$ cat src/rtl/pifo_arb_pkg.sv
// Shared types and defaults for the PIFO task arbiter.
// The task_t fields are sized for the widest supported build, which is
// payloads of up to 32 bits and tree ids of up to 8 bits. Narrower builds
// tie the upper bits of these fields to zero.
package pifo_arb_pkg;

    localparam int PORTS_DEF      = 4;
    localparam int PTW_DEF        = 8;
    localparam int TREE_W_DEF     = 2;
    localparam int FIFO_DEPTH_DEF = 4;

    localparam int PTW_MAX    = 32;
    localparam int TREE_W_MAX = 8;

    typedef struct packed {
        logic                  push;
        logic                  pop;
        logic [PTW_MAX-1:0]    data;
        logic [TREE_W_MAX-1:0] tree_id;
    } task_t;

    // Width of a port index. It never drops below one bit.
    function automatic int port_idx_w(input int ports);
        return (ports > 1) ? $clog2(ports) : 1;
    endfunction

endpackage

$ cat src/rtl/pifo_task_fifo.sv
// Per-port task FIFO.
// A write is accepted only when the registered count is below DEPTH. A
// dequeue in the same cycle does not create room for that write. A rejected
// write raises a one-cycle drop pulse. The full flag is registered and
// tracks the count after each edge.
module pifo_task_fifo
    import pifo_arb_pkg::*;
#(
    parameter int DEPTH = FIFO_DEPTH_DEF
) (
    input  logic  clk_i,
    input  logic  srst_i,
    input  logic  wrEn_i,
    input  task_t wrTask_i,
    input  logic  rdEn_i,
    output task_t head_o,
    output logic  empty_o,
    output logic  full_o,
    output logic  drop_o
);

    localparam int AW = $clog2(DEPTH);
    localparam int CW = AW + 1;

    task_t         mem_q [DEPTH];
    logic [AW-1:0] wrPtr_q, wrPtr_d;
    logic [AW-1:0] rdPtr_q, rdPtr_d;
    logic [CW-1:0] count_q, count_d;
    logic          full_q, full_d;
    logic          drop_q, drop_d;
    logic          wrOk, rdOk;

    // Decide accept/dequeue from registered state, then derive next pointers, count and flags
    always_comb begin
        wrOk    = wrEn_i && (count_q < CW'(DEPTH));
        rdOk    = rdEn_i && (count_q != '0);
        wrPtr_d = wrOk ? wrPtr_q + AW'(1) : wrPtr_q;
        rdPtr_d = rdOk ? rdPtr_q + AW'(1) : rdPtr_q;
        count_d = count_q + CW'(wrOk) - CW'(rdOk);
        full_d  = (count_d == CW'(DEPTH));
        drop_d  = wrEn_i && !wrOk;
    end

    // Storage array; contents are don't-care until pointed at, so it is not reset
    always_ff @(posedge clk_i) begin
        if (wrOk) begin
            mem_q[wrPtr_q] <= wrTask_i;
        end
    end

    // Pointer, occupancy and flag registers
    always_ff @(posedge clk_i) begin
        if (srst_i) begin
            wrPtr_q <= '0;
            rdPtr_q <= '0;
            count_q <= '0;
            full_q  <= 1'b0;
            drop_q  <= 1'b0;
        end else begin
            wrPtr_q <= wrPtr_d;
            rdPtr_q <= rdPtr_d;
            count_q <= count_d;
            full_q  <= full_d;
            drop_q  <= drop_d;
        end
    end

    assign head_o  = mem_q[rdPtr_q];
    assign empty_o = (count_q == '0);
    assign full_o  = full_q;
    assign drop_o  = drop_q;

endmodule

$ cat src/rtl/pifo_task_arb.sv
// PIFO task arbiter.
// Each port has its own task FIFO. A round-robin arbiter feeds a single
// registered output stage toward the PIFO core. A separate demux routes
// core pop responses back to their ports.
// Optional feature: define PIFO_TASK_ARB_POP_PRIO_EN to make the arbiter
// prefer FIFOs whose head carries a pop. It still falls back to plain
// round-robin when no such head exists.
module pifo_task_arb
    import pifo_arb_pkg::*;
#(
    parameter  int PORTS      = PORTS_DEF,
    parameter  int PTW        = PTW_DEF,
    parameter  int TREE_W     = TREE_W_DEF,
    parameter  int FIFO_DEPTH = FIFO_DEPTH_DEF,
    localparam int PW         = port_idx_w(PORTS)
) (
    input  logic                          i_clk,
    input  logic                          i_srst,
    input  logic [PORTS-1:0]              i_push,
    input  logic [PORTS-1:0]              i_pop,
    input  logic [PORTS-1:0][PTW-1:0]     i_push_data,
    input  logic [PORTS-1:0][TREE_W-1:0]  i_tree_id,
    output logic [PORTS-1:0]              o_task_fifo_full,
    output logic [PORTS-1:0]              o_task_drop,
    output logic                          o_core_valid,
    output logic                          o_core_push,
    output logic                          o_core_pop,
    output logic [PTW-1:0]                o_core_data,
    output logic [TREE_W-1:0]             o_core_tree_id,
    output logic [PW-1:0]                 o_core_port,
    input  logic                          i_core_ready,
    input  logic                          i_core_rsp_valid,
    input  logic [PW-1:0]                 i_core_rsp_port,
    input  logic [PTW-1:0]                i_core_rsp_data,
    output logic [PORTS-1:0]              o_pop_valid,
    output logic [PORTS-1:0][PTW-1:0]     o_pop_data
);

    task_t                  wrTask   [PORTS];
    task_t                  headTask [PORTS];
    logic [PORTS-1:0]       wrEn, deqEn, fifoEmpty, nonEmpty, searchMask;
    logic [PW-1:0]          rrPtr_q, rrPtr_d;
    logic [PW-1:0]          grantIdx;
    logic                   grantValid;
    logic                   loadEn;
    logic                   coreValid_q, coreValid_d;
    task_t                  coreTask_q, coreTask_d;
    logic [PW-1:0]          corePort_q, corePort_d;
    logic [PORTS-1:0]       popValid_q, popValid_d;
    logic [PORTS-1:0][PTW-1:0] popData_q, popData_d;
    logic                   unused_pad;

    // The output stage can take a new task when it is empty or its current task is being accepted
    assign loadEn = !coreValid_q || i_core_ready;

    for (genvar p = 0; p < PORTS; p++) begin : g_port
        assign wrEn[p]     = i_push[p] | i_pop[p];
        assign wrTask[p]   = '{push:    i_push[p],
                               pop:     i_pop[p],
                               data:    PTW_MAX'(i_push_data[p]),
                               tree_id: TREE_W_MAX'(i_tree_id[p])};
        assign deqEn[p]    = loadEn && grantValid && (grantIdx == PW'(p));
        assign nonEmpty[p] = !fifoEmpty[p];

        pifo_task_fifo #(
            .DEPTH    (FIFO_DEPTH)
        ) u_fifo (
            .clk_i    (i_clk),
            .srst_i   (i_srst),
            .wrEn_i   (wrEn[p]),
            .wrTask_i (wrTask[p]),
            .rdEn_i   (deqEn[p]),
            .head_o   (headTask[p]),
            .empty_o  (fifoEmpty[p]),
            .full_o   (o_task_fifo_full[p]),
            .drop_o   (o_task_drop[p])
        );
    end

`ifdef PIFO_TASK_ARB_POP_PRIO_EN
    logic [PORTS-1:0] popHead;

    // Restrict the search to pop-carrying heads whenever at least one exists
    always_comb begin
        popHead = '0;
        for (int p = 0; p < PORTS; p++) begin
            popHead[p] = nonEmpty[p] && headTask[p].pop;
        end
        searchMask = (popHead != '0) ? popHead : nonEmpty;
    end
`else
    assign searchMask = nonEmpty;
`endif

    // Round-robin search: first candidate at or after rrPtr_q, wrapping past the last port
    always_comb begin
        grantValid = 1'b0;
        grantIdx   = '0;
        for (int i = 0; i < PORTS; i++) begin
            int            idxInt;
            logic [PW-1:0] idx;
            idxInt = int'(rrPtr_q) + i;
            if (idxInt >= PORTS) begin
                idxInt = idxInt - PORTS;
            end
            idx = PW'(idxInt);
            if (!grantValid && searchMask[idx]) begin
                grantValid = 1'b1;
                grantIdx   = idx;
            end
        end
    end

    // Output stage and pointer next-state: reload on opportunity, otherwise hold steady
    always_comb begin
        coreValid_d = coreValid_q;
        coreTask_d  = coreTask_q;
        corePort_d  = corePort_q;
        rrPtr_d     = rrPtr_q;
        if (loadEn) begin
            coreValid_d = grantValid;
            if (grantValid) begin
                coreTask_d = headTask[grantIdx];
                corePort_d = grantIdx;
                rrPtr_d    = (grantIdx == PW'(PORTS - 1)) ? '0 : grantIdx + PW'(1);
            end
        end
    end

    // Response demux: pulse the addressed port and latch its data; out-of-range ports match nothing
    always_comb begin
        popValid_d = '0;
        popData_d  = popData_q;
        for (int p = 0; p < PORTS; p++) begin
            if (i_core_rsp_valid && (i_core_rsp_port == PW'(p))) begin
                popValid_d[p] = 1'b1;
                popData_d[p]  = i_core_rsp_data;
            end
        end
    end

    // Arbiter, output stage and response registers
    always_ff @(posedge i_clk) begin
        if (i_srst) begin
            rrPtr_q     <= '0;
            coreValid_q <= 1'b0;
            coreTask_q  <= '0;
            corePort_q  <= '0;
            popValid_q  <= '0;
            popData_q   <= '0;
        end else begin
            rrPtr_q     <= rrPtr_d;
            coreValid_q <= coreValid_d;
            coreTask_q  <= coreTask_d;
            corePort_q  <= corePort_d;
            popValid_q  <= popValid_d;
            popData_q   <= popData_d;
        end
    end

    assign o_core_valid   = coreValid_q;
    assign o_core_push    = coreTask_q.push;
    assign o_core_pop     = coreTask_q.pop;
    assign o_core_data    = coreTask_q.data[PTW-1:0];
    assign o_core_tree_id = coreTask_q.tree_id[TREE_W-1:0];
    assign o_core_port    = corePort_q;
    assign o_pop_valid    = popValid_q;
    assign o_pop_data     = popData_q;

    // The zero-padded upper field bits are folded together here so they are consumed somewhere
    assign unused_pad = ^{coreTask_q.data, coreTask_q.tree_id};

endmodule
$ cat config.mk
export PLATFORM = ihp-sg13g2
export DESIGN_NAME = pifo_task_arb
export DESIGN_NICKNAME = d
export VERILOG_FILES = /design/src/rtl/pifo_arb_pkg.sv /design/src/rtl/pifo_task_fifo.sv /design/src/rtl/pifo_task_arb.sv
export SDC_FILE = /design/constraint.sdc
export NUM_CORES = 1
export LEC_CHECK = 0
export BUFFER_PORTS_ARGS = -buffer_cell sg13g2_buf_2
export CORE_ASPECT_RATIO = 1.4
export CORE_UTILIZATION = 59
export DETAILED_ROUTE_END_ITERATION = 7
export PLACE_DENSITY_LB_ADDON = 0.3
export SYNTH_ARGS = -nofsm -noshare
export SYNTH_HDL_FRONTEND = slang
export SYNTH_SLANG_ARGS = --single-unit
$ cat constraint.sdc
create_clock -name i_clk -period 1.8 [get_ports i_clk]
set_input_delay 0.27 -clock i_clk [delete_from_list [all_inputs] [get_ports i_clk]]
set_output_delay 0.27 -clock i_clk [all_outputs]
set_load 0.02 [all_outputs]
Word level (Yosys, flattened, before mapping)
Memory sizes are Yosys's and may differ from the RTL's. A register that Yosys moved wholly into a read port is not among the register bits. Cells that the tools add are included.

Flip-flop bits (word level): 89. RAM bits: 192. Output and inout bits: 59. Memories: 4.

Add/sub/neg operators: 24. $lt $le $gt $ge: 13. Eq/ne operators: 10. Muxes and demuxes: 44. Bitwise logic cells: 5. Reduce and logical (&&, ||, !) cells: 48.

Memory list: g_port[0].u_fifo.mem_q (words 4, width 12, read ports 1, clocked after Yosys merged registers in 1, wr ports 1, line pifo_task_fifo.sv:25) `task_t mem_q [DEPTH];`; g_port[1].u_fifo.mem_q (words 4, width 12, read ports 1, clocked after Yosys merged registers in 1, wr ports 1, line pifo_task_fifo.sv:25); g_port[2].u_fifo.mem_q (words 4, width 12, read ports 1, clocked after Yosys merged registers in 1, wr ports 1, line pifo_task_fifo.sv:25); g_port[3].u_fifo.mem_q (words 4, width 12, read ports 1, clocked after Yosys merged registers in 1, wr ports 1, line pifo_task_fifo.sv:25).

Operators by type and width (number): 42-bit binary-select mux with 2-bit select (1); 42-bit two-way mux (2); 2-bit two-way mux (17); 1-bit logical AND (24); 1-bit two-way mux (20); 2-bit by 1-bit adder with 2-bit output, second input constant (9); 3-bit by 1-bit adder with 3-bit output (4); 3-bit equality test, second input constant (4); 3-bit greater-or-equal comparator, second input constant (4); 1-bit zero test (12); 3-bit zero test (4); 2-bit by 3-bit < comparator with 1-bit output, second input constant (4); 3-bit < comparator, second input constant (4); 3-bit nonzero test (4); 3-bit by 1-bit subtractor with 3-bit output (4); 1-bit binary-select mux with 2-bit select (4); 2-bit equality test, second input constant (4); 2-bit by 1-bit subtractor with 2-bit output, second input constant (4); 2-bit by 2-bit adder with 3-bit output, second input constant (2); 2-bit by 1-bit equality test with 1-bit output, second input constant (2); 2-bit zero test (2); 1-bit OR (4); 2-bit by 1-bit adder with 3-bit output, second input constant (1); 2-bit by 3-bit greater-or-equal comparator with 1-bit output, second input constant (1); 3 further kinds (3).

Depth between registers and ports, before layout
Gate-level depths: netlist of run 1.

Depth after elaboration: 19. Gate-level depth with buffers: 11. Mapped depth without buffers: 6.

Modules after synthesis
A second synthesis of run 1 with hierarchy kept.

Cell total of the unflattened synthesis: 2235. Area, all modules: 64764.7 um^2.

Modules (own cells, without submodules): pifo_task_fifo (instances 4, cells an instance 469, area an instance 14847.2 um^2, seq. area each 8769.0 um^2); pifo_task_arb (instances 1, cells an instance 359, area an instance 5376.0 um^2, seq. area each 2596.4 um^2).

Worst setup path before layout of run 1
Ideal clock, no wire load.

Path kind: reg2reg. Start: register g_port[0].u_fifo.count_q[1]. End: register g_port[3].u_fifo.count_q[1]. Library setup time: 122 ps. Data arrival time: 1265 ps. Slack: 413 ps. Cell stages (with the launch flop): 10. Buffers on the path: 3. Period minus slack after synthesis: 1387 ps. Cells stage by stage: dfrbpq_1 -> or3_1 -> buf_4 -> a22oi_1 -> and4_1 -> buf_8 -> nand3b_1 -> buf_4 -> mux2_1 -> mux2_1.

Word-level cells in the longest chain between the ends: 18. Elaborated cells on any way between the ends: 29.

Ends and longest elaborated chain: start, declared (line pifo_task_fifo.sv:28) `logic [CW-1:0] count_q, count_d;`; start signal, assigned (line pifo_task_fifo.sv:62) `count_q <= count_d;`; 3-bit zero test * (line pifo_task_fifo.sv:69) `assign empty_o = (count_q == '0);`; 1-bit zero test * (line pifo_task_arb.sv:63) `assign nonEmpty[p] = !fifoEmpty[p];`; 1-bit binary-select mux with 2-bit select (line pifo_task_arb.sv:107) `if (!grantValid && searchMask[idx]) begin`; 1-bit two-way mux (not written as such) (line pifo_task_arb.sv:107); 1-bit two-way mux (line pifo_task_arb.sv:107); 1-bit zero test (line pifo_task_arb.sv:107); 1-bit logical AND (line pifo_task_arb.sv:107); 1-bit two-way mux (line pifo_task_arb.sv:107); [2 not listed]; 1-bit two-way mux (line pifo_task_arb.sv:107); 1-bit zero test (line pifo_task_arb.sv:107); 1-bit logical AND (line pifo_task_arb.sv:107); 2-bit two-way mux or 1-bit two-way mux (tied branches) (line pifo_task_arb.sv:107); 2-bit equality test or 1-bit logical AND (tied branches) (line pifo_task_arb.sv:62) `assign deqEn[p] = loadEn && grantValid && (grantIdx == PW'(p));`; 1-bit logical AND * (line pifo_task_arb.sv:62); 1-bit logical AND * (line pifo_task_fifo.sv:36) `rdOk = rdEn_i && (count_q != '0);`; 3-bit by 1-bit subtractor with 3-bit output * (line pifo_task_fifo.sv:39) `count_d = count_q + CW'(wrOk) - CW'(rdOk);`; end signal, assigned (line pifo_task_fifo.sv:62); end, declared (line pifo_task_fifo.sv:28).

Every way passes the cells marked *; elsewhere a longest branch is shown, timed or not. The select of a mux whose other input is x is not followed. A chain may end at the register's enable or synchronous reset.

Worst setup path after layout of run 1
Start: register g_port[0].u_fifo.count_q[1]. End: register coreTask_q, in the netlist o_core_data[1].

Word-level cells in the longest chain between the ends: 18. Elaborated cells on any way between the ends: 29.

Ends and longest elaborated chain: 3-bit zero test * (line pifo_task_fifo.sv:69); 1-bit zero test * (line pifo_task_arb.sv:63); 1-bit binary-select mux with 2-bit select (line pifo_task_arb.sv:107); 1-bit two-way mux (not written as such) (line pifo_task_arb.sv:107); 1-bit two-way mux (line pifo_task_arb.sv:107); 1-bit zero test (line pifo_task_arb.sv:107); 1-bit logical AND (line pifo_task_arb.sv:107); 1-bit two-way mux (line pifo_task_arb.sv:107); 1-bit zero test (line pifo_task_arb.sv:107); 1-bit logical AND (line pifo_task_arb.sv:107); 1-bit two-way mux (line pifo_task_arb.sv:107); 1-bit zero test (line pifo_task_arb.sv:107); 1-bit logical AND (line pifo_task_arb.sv:107); 2-bit two-way mux (line pifo_task_arb.sv:107); 2-bit NOT with 3-bit output (not written as such) (line pifo_task_arb.sv:123) `coreTask_d = headTask[grantIdx];`; 42-bit binary-select mux with 2-bit select (line pifo_task_arb.sv:123); 42-bit two-way mux (not written as such) (2 in series) (line pifo_task_arb.sv:123); end signal, assigned (line pifo_task_arb.sv:154) `coreTask_q <= coreTask_d;`; end, declared (line pifo_task_arb.sv:47) `task_t coreTask_q, coreTask_d;`.

Marks and branches as above.

==> flow_summary.toml, run 1 <==
[die]
io_pins = 121
start_util_pct = 60.4
die_w_um = 206
placementRows = 62
nWellTaps = 0
die-height_um = 274
die_area_um2 = 56500
core_area_um2 = 39900

[sta]
worstMarginPinSlew_ns = 0.446
relSlewSlack_pct = 82.2
period_minus_slack_ns = 1.68
max_freq_ghz = 0.595
fin_crit_sh_pct = 93.4
finalSetupViolCount = 0
rsz0062_at_grt = "false"
report.final.slew_viol_count = 0
fin_ws_ns = 0.118
drv_fanout = 0
hold_viol = 0
clock_skew_ns = 0.00575
setup_tns_ns = 0

[logic_synthesis]
syn_area_um2 = 24100
yosysUniqueCellTypes = 34
yosysSeqAreaShare_pct = 58.7
synth_cells = 1011
ys_warn_count = 1
synth_ff_type = "dfrbpq_1"
ys_seq_elements = 289
avgSynthCellArea_um2 = 23.9

[placement]
placed_cells = 1405
dp_slack_ns = 0.0834
hpwl_um = 31100
portBuffers = 120
place_congestion = 0.522

[global_routing]
grt_usage_pct = 9.67
grt_pass1_vias = 8975
grt_pass1_wl_um = 63600
antenna_found_initial = 0
grt-ovfl-total = 0
grt_max_degree = 9

[detailed_routing]
vias_per_cell = 5.71
vias = 8310
drc = 0
routed_wirelength_um = 40900
dr.first_iter.drc_count = 404
final_antenna_net_count = 0
avgRoutedWirePerCell_um = 28.1
first_pass_iters = 5

[cts]
insertion_delay_ns = 0.30
clockBufferDepth = 3
clkTransAtPathRegs_ns = 0.03
clock-root-buffer = "buf_8"
htree_levels = 3
cts_made_buffers = 46
cts_tree = "built"
post-cts-setup-buffers = 0
cts_sinks = 289

[critical_path]
crit_chain = "or3_1 -> a22oi_1 -> and4_1 -> buf_2 -> buf_2 -> mux2_1 -> a22oi_1 -> o21ai_1"
crit_type = "reg2reg"
cp-end-kind = "register"
crit_arrival_ns = 1.86
required_ns = 1.98
cpMaxStageDelayCell = "and4_1"
critPathMaxStageDelay_ns = 0.25
cp-start-kind = "register"
crit_fanout = 8

[cells_and_area]
antennaDiodeCount = 0
layout-drive-gt1-share_pct = 13.5
fin_nets = 1515
finalNonFillerCells = 1456
syn2layout_area_growth_pct = 21.2

[run_status]
outcome = "finished, final reports clean"

[power]
irDropWorstVdd_uv = 7740
power_per_cell_area_nw_per_um2 = 825
p_leak_uw = 0.880

[job]
cap_violations = 0

[min_path]
hold_path_class = "in2reg"
[final timing paths]
| path | startpoint | to | slack [ns] | depth (start not counted) |
|---|---|---|---|---|
| max | g_port[0].u_fifo.count_q[1] | o_core_data[1] | 0.12 | 8 |
| max reg2reg | g_port[0].u_fifo.count_q[1] | o_core_data[1] | 0.12 | 8 |
| min reg2reg | o_core_pop | o_core_pop | 0.29 | 2 |
| min | i_core_rsp_data[0] | o_pop_data[8] | 0.18 | 3 |
[registers in the layout, indices dropped and copies added (netlist names), named ones only]
register,cells
g_port.u_fifo.count_q,12
g_port.u_fifo.drop_o,4
g_port.u_fifo.full_o,4
g_port.u_fifo.mem_q,192
g_port.u_fifo.rdPtr_q,8
g_port.u_fifo.wrPtr_q,8
o_core_data,8
o_core_pop,1
o_core_port,2
o_core_push,1
o_core_tree_id,2
o_core_valid,1
o_pop_data,32
o_pop_valid,4
rrPtr_q,2
[Yosys cell counts, types with 2 or more instances]
library cell / number / area, um^2
and2_1: 6 / 54.4
nand2_1: 84 / 610
or2_1: 6 / 54.4
and3_1: 5 / 63.5
dfrbpq_1: 289 / 14200
nand4_1: 8 / 87.1
a22oi_1: 17 / 184
nor4_2: 2 / 43.5
mux2_1: 222 / 4030
a21o_1: 3 / 38.1
a21oi_1: 39 / 354
nand2b_1: 2 / 18.1
xnor2_1: 13 / 189
nor3_2: 3 / 49.0
nand3b_1: 6 / 76.2
buf_4: 8 / 116
and4_1: 3 / 43.5
nor2_1: 58 / 421
nor2b_1: 8 / 72.6
a221oi_1: 4 / 58.1
or4_1: 4 / 58.1
buf_2: 14 / 127
inv_1: 16 / 87.1
nor3_1: 20 / 181
buf_8: 4 / 94.3
xor2_1: 4 / 58.1
nand3_1: 19 / 172
mux4_1: 48 / 1830
or3_1: 5 / 63.5
o21ai_1: 22 / 200
buf_1: 66 / 479
[routing by layer]
metal / vias up / global-route usage (%) / routed length, um / share of wire (%)
Metal5: - / 0 / 0 / 0
Metal1: 4473 / - / - / -
Metal2: 3723 / 25.3 / 23300 / 57
Metal3: 114 / 14.2 / 16800 / 41
Metal4: 0 / 0.169 / 800 / 2.0
[stage by stage]
| step | instance area (um^2) | hold slack, ns | power (uW) | utilization [%] |
|---|---|---|---|---|
| 2_1_floorplan | 26200 | 0.288 | 17500 | - |
| 3_3_place_gp | 27200 | 0.282 | 18400 | 68.0 |
| 3_5_place_dp | 27200 | 0.284 | 18600 | 68.0 |
| 4_1_cts | 29200 | 0.149 | 24200 | 73.2 |
| 5_1_grt | 29200 | 0.143 | 25100 | 73.2 |
| 6_report | 29200 | 0.176 | 24100 | 73.2 |
[report_power, final]
part	switching [uW]	internal (uW)	total, uW
clock network	1840	3660	5500
logic	2460	3250	5710
registers	932	12000	12900
[cells by family (layout without fill, tap and decap cells)]
logic type	count (synthesis)	after routing	synth area share (%)
XOR/XNOR	17	17	1.02
AND/OR/NAND/NOR	240	240	8.62
multiplexers	270	270	24.3
other	1	289	0.0301
AO/OA/AOI/OAI	85	85	3.46
flip-flops	289	289	58.7
buffers and inverters	109	266	3.93
[repair_timing]
item / CTS / global route
hold buffers: 0 / 0
setup endpoints to repair: 0 / 8
gates resized for setup: 0 / 3
[cell type report]
cell class                 instances  area, um^2
clock buffer                      50        2070
tie                              289        2100
inverter                          16        87.1
multi-input combinational        612        9020
sequential                       289       14200
timing repair buffer             199        1810
clock inverter                     1        5.44
fill                            1628       10700
[worst max-delay path, delay by kind of cell (launching register included)]
family | cells | cell delay (ns)
simple gates | 2 | 0.49
buf+inv | 2 | 0.36
compound gates | 3 | 0.30
flops | 1 | 0.22
mux | 1 | 0.19
[cell usage in the layout, fill, tap and decap left out, drive strengths merged, types with 8 or more instances in the layout]
cell type | Yosys | layout
nand3 | 19 | 19
xnor2 | 13 | 13
nand2 | 84 | 84
nor2b | 8 | 8
mux4 | 48 | 48
buf | 93 | 249
nand4 | 8 | 8
nor2 | 58 | 58
nor3 | 23 | 23
mux2 | 222 | 222
tiehi | 1 | 289
inv | 16 | 17
a22oi | 17 | 17
a21oi | 39 | 39
o21ai | 22 | 22
dfrbpq | 289 | 289
Note: power is estimated with default switching activity, not from simulation.
==> inputs of run 2 (changes only) <==
- BUFFER_PORTS_ARGS: -buffer_cell sg13g2_buf_2 -> -buffer_cell sg13g2_buf_4
==> run 2 against run 1 <==
Die area is the same. Power is 0.43% higher. Setup slack improved by 0.0069 ns. Final area rose by 2.2%.
==> flow_summary.toml, run 2 (synthesis gave the netlist of run 1 again) <==
[cts]
insertion_delay_ns = 0.31
clkTransAtPathRegs_ns = 0.03
clockBufferDepth = 3
post-cts-setup-buffers = 0
cts_sinks = 289
clock-root-buffer = "buf_8"
htree_levels = 3
cts_made_buffers = 46
cts_tree = "built"

[global_routing]
antenna_found_initial = 0
grt_pass1_wl_um = 63800
grt_usage_pct = 9.69
grt_pass1_vias = 8989
grt_max_degree = 9
grt-ovfl-total = 0

[critical_path]
required_ns = 1.98
ff2ff_path_depth = 8
worstSetupStartpoint = "g_port[0].u_fifo.count_q[1]"
cp-end-kind = "register"
r2r_start = "g_port[0].u_fifo.count_q[1]"
crit_arrival_ns = 1.85
cp-start-kind = "register"
crit_fanout = 8
crit_type = "reg2reg"

[min_path]
hold_path_class = "in2reg"
worstHoldPathCells = 2
min_from = "i_srst"

[die]
die_area_um2 = 56500
die_w_um = 206
die-height_um = 274
placementRows = 62
core_area_um2 = 39900
start_util_pct = 60.4
nWellTaps = 0
io_pins = 121

[placement]
placed_cells = 1408
placed_area_um2 = 27800
hpwl_um = 31700
portBuffers = 120
place_congestion = 0.528

[sta]
hold_viol = 0
finalSetupViolCount = 0
report.final.slew_viol_count = 0
drv_fanout = 0
period_minus_slack_ns = 1.68
fin_crit_sh_pct = 93.1
relSlewSlack_pct = 82.8
setup_tns_ns = 0
max_freq_ghz = 0.597
clock_skew_ns = 0.0112
worstMarginPinSlew_ns = 0.430
rsz0062_at_grt = "false"

[run_status]
outcome = "finished, final reports clean"

[cells_and_area]
num-fill-cells = 1543
regArea_um2 = 14200
largest_reg_flops = 192
post-route-util_pct = 74.8
top_register = "g_port.u_fifo.mem_q"
multi_input_area_um2 = 9020
finalNonFillerCells = 1459
final_cell_mix = "289 x dfrbpq_1, 289 x tiehi, 222 x mux2_1"
fin_area_um2 = 29900
layout-drive-gt1-share_pct = 13.6
fin_nets = 1518
syn2layout_area_growth_pct = 23.9
antennaDiodeCount = 0

[detailed_routing]
dr.first_iter.drc_count = 506
avgRoutedWirePerCell_um = 28.1
routed_wirelength_um = 41000
first_pass_iters = 4
final_antenna_net_count = 0
drc = 0
vias_per_cell = 5.75
vias = 8382

[power]
internal_power_uw = 19000
power_frac_comb_pct = 23.9
power_per_cell_area_nw_per_um2 = 811
irDropWorstVdd_uv = 14300
switchingPower_uw = 5250
pwr-share-seq_pct = 53.4
p_leak_uw = 0.866
pwr-share-clk_pct = 22.7
sw_frac_of_total_pct = 21.7

[job]
cap_violations = 0
## run 2: cell types whose count changed in the layout (fill, tap and decap cells not counted)
cell	change
buf_4	+122
buf_2	-118
buf_8	-3
buf_1	+2
and4_1	-1
and4_2	+1
## run 2: power groups by stage
stage	registers [uW]	clock network [uW]	logic, uW
floorplan	12600	0	4890
global placement	12900	0	5590
detailed placement	13000	0	5690
CTS	13000	5560	5760
global route	13100	5780	6240
finish	12900	5510	5790
## run 2: worst max-delay path: stages, from the launching register on
cell	delay, ns
dfrbpq_1	0.21
or3_1	0.24
a22oi_1	0.16
and4_2	0.27
buf_2	0.17
buf_4	0.16
mux2_1	0.18
a22oi_1	0.10
o21ai_1	0.06
## run 2: cell type report
| cell class | instances | share of cell area (%) |
|---|---|---|
| Clock buffer | 50 | 6.93 |
| Clock inverter | 1 | 0.0182 |
| Inverter | 16 | 0.291 |
| Multi-Input combinational cell | 612 | 30.2 |
| Sequential cell | 289 | 47.4 |
| Tie cell | 289 | 7.02 |
| Timing Repair Buffer | 202 | 8.20 |
## run 2: metrics by stage
stage	hold slack [ns]	total power (uW)	setup WS [ns]
floorplan	0.288	17500	0.413
global placement	0.288	18500	0.174
detailed placement	0.295	18700	0.0807
CTS	0.135	24300	0.0686
global route	0.129	25200	0.00226
finish	0.153	24200	0.125
## run 2: final timing paths
check,end,slack [ns]
max,o_core_data[0],0.12
min,register,0.15
max reg2reg,o_core_data[0],0.12
min reg2reg,o_pop_data[16],0.30
## run 2: per-layer routing
| metal | part of all wire, % | wire length [um] | global-route usage [%] |
|---|---|---|---|
| Metal3 | 41 | 16700 | 14.1 |
| Metal5 | 0.088 | 36 | 0 |
| Metal2 | 58 | 23700 | 25.6 |
| Metal4 | 1.5 | 633 | 0.130 |
## run 2: repair_timing
item | in CTS | in global routing
setup endpoints to repair | 0 | 12
resized for setup | 0 | 6
hold buffers | 0 | 0
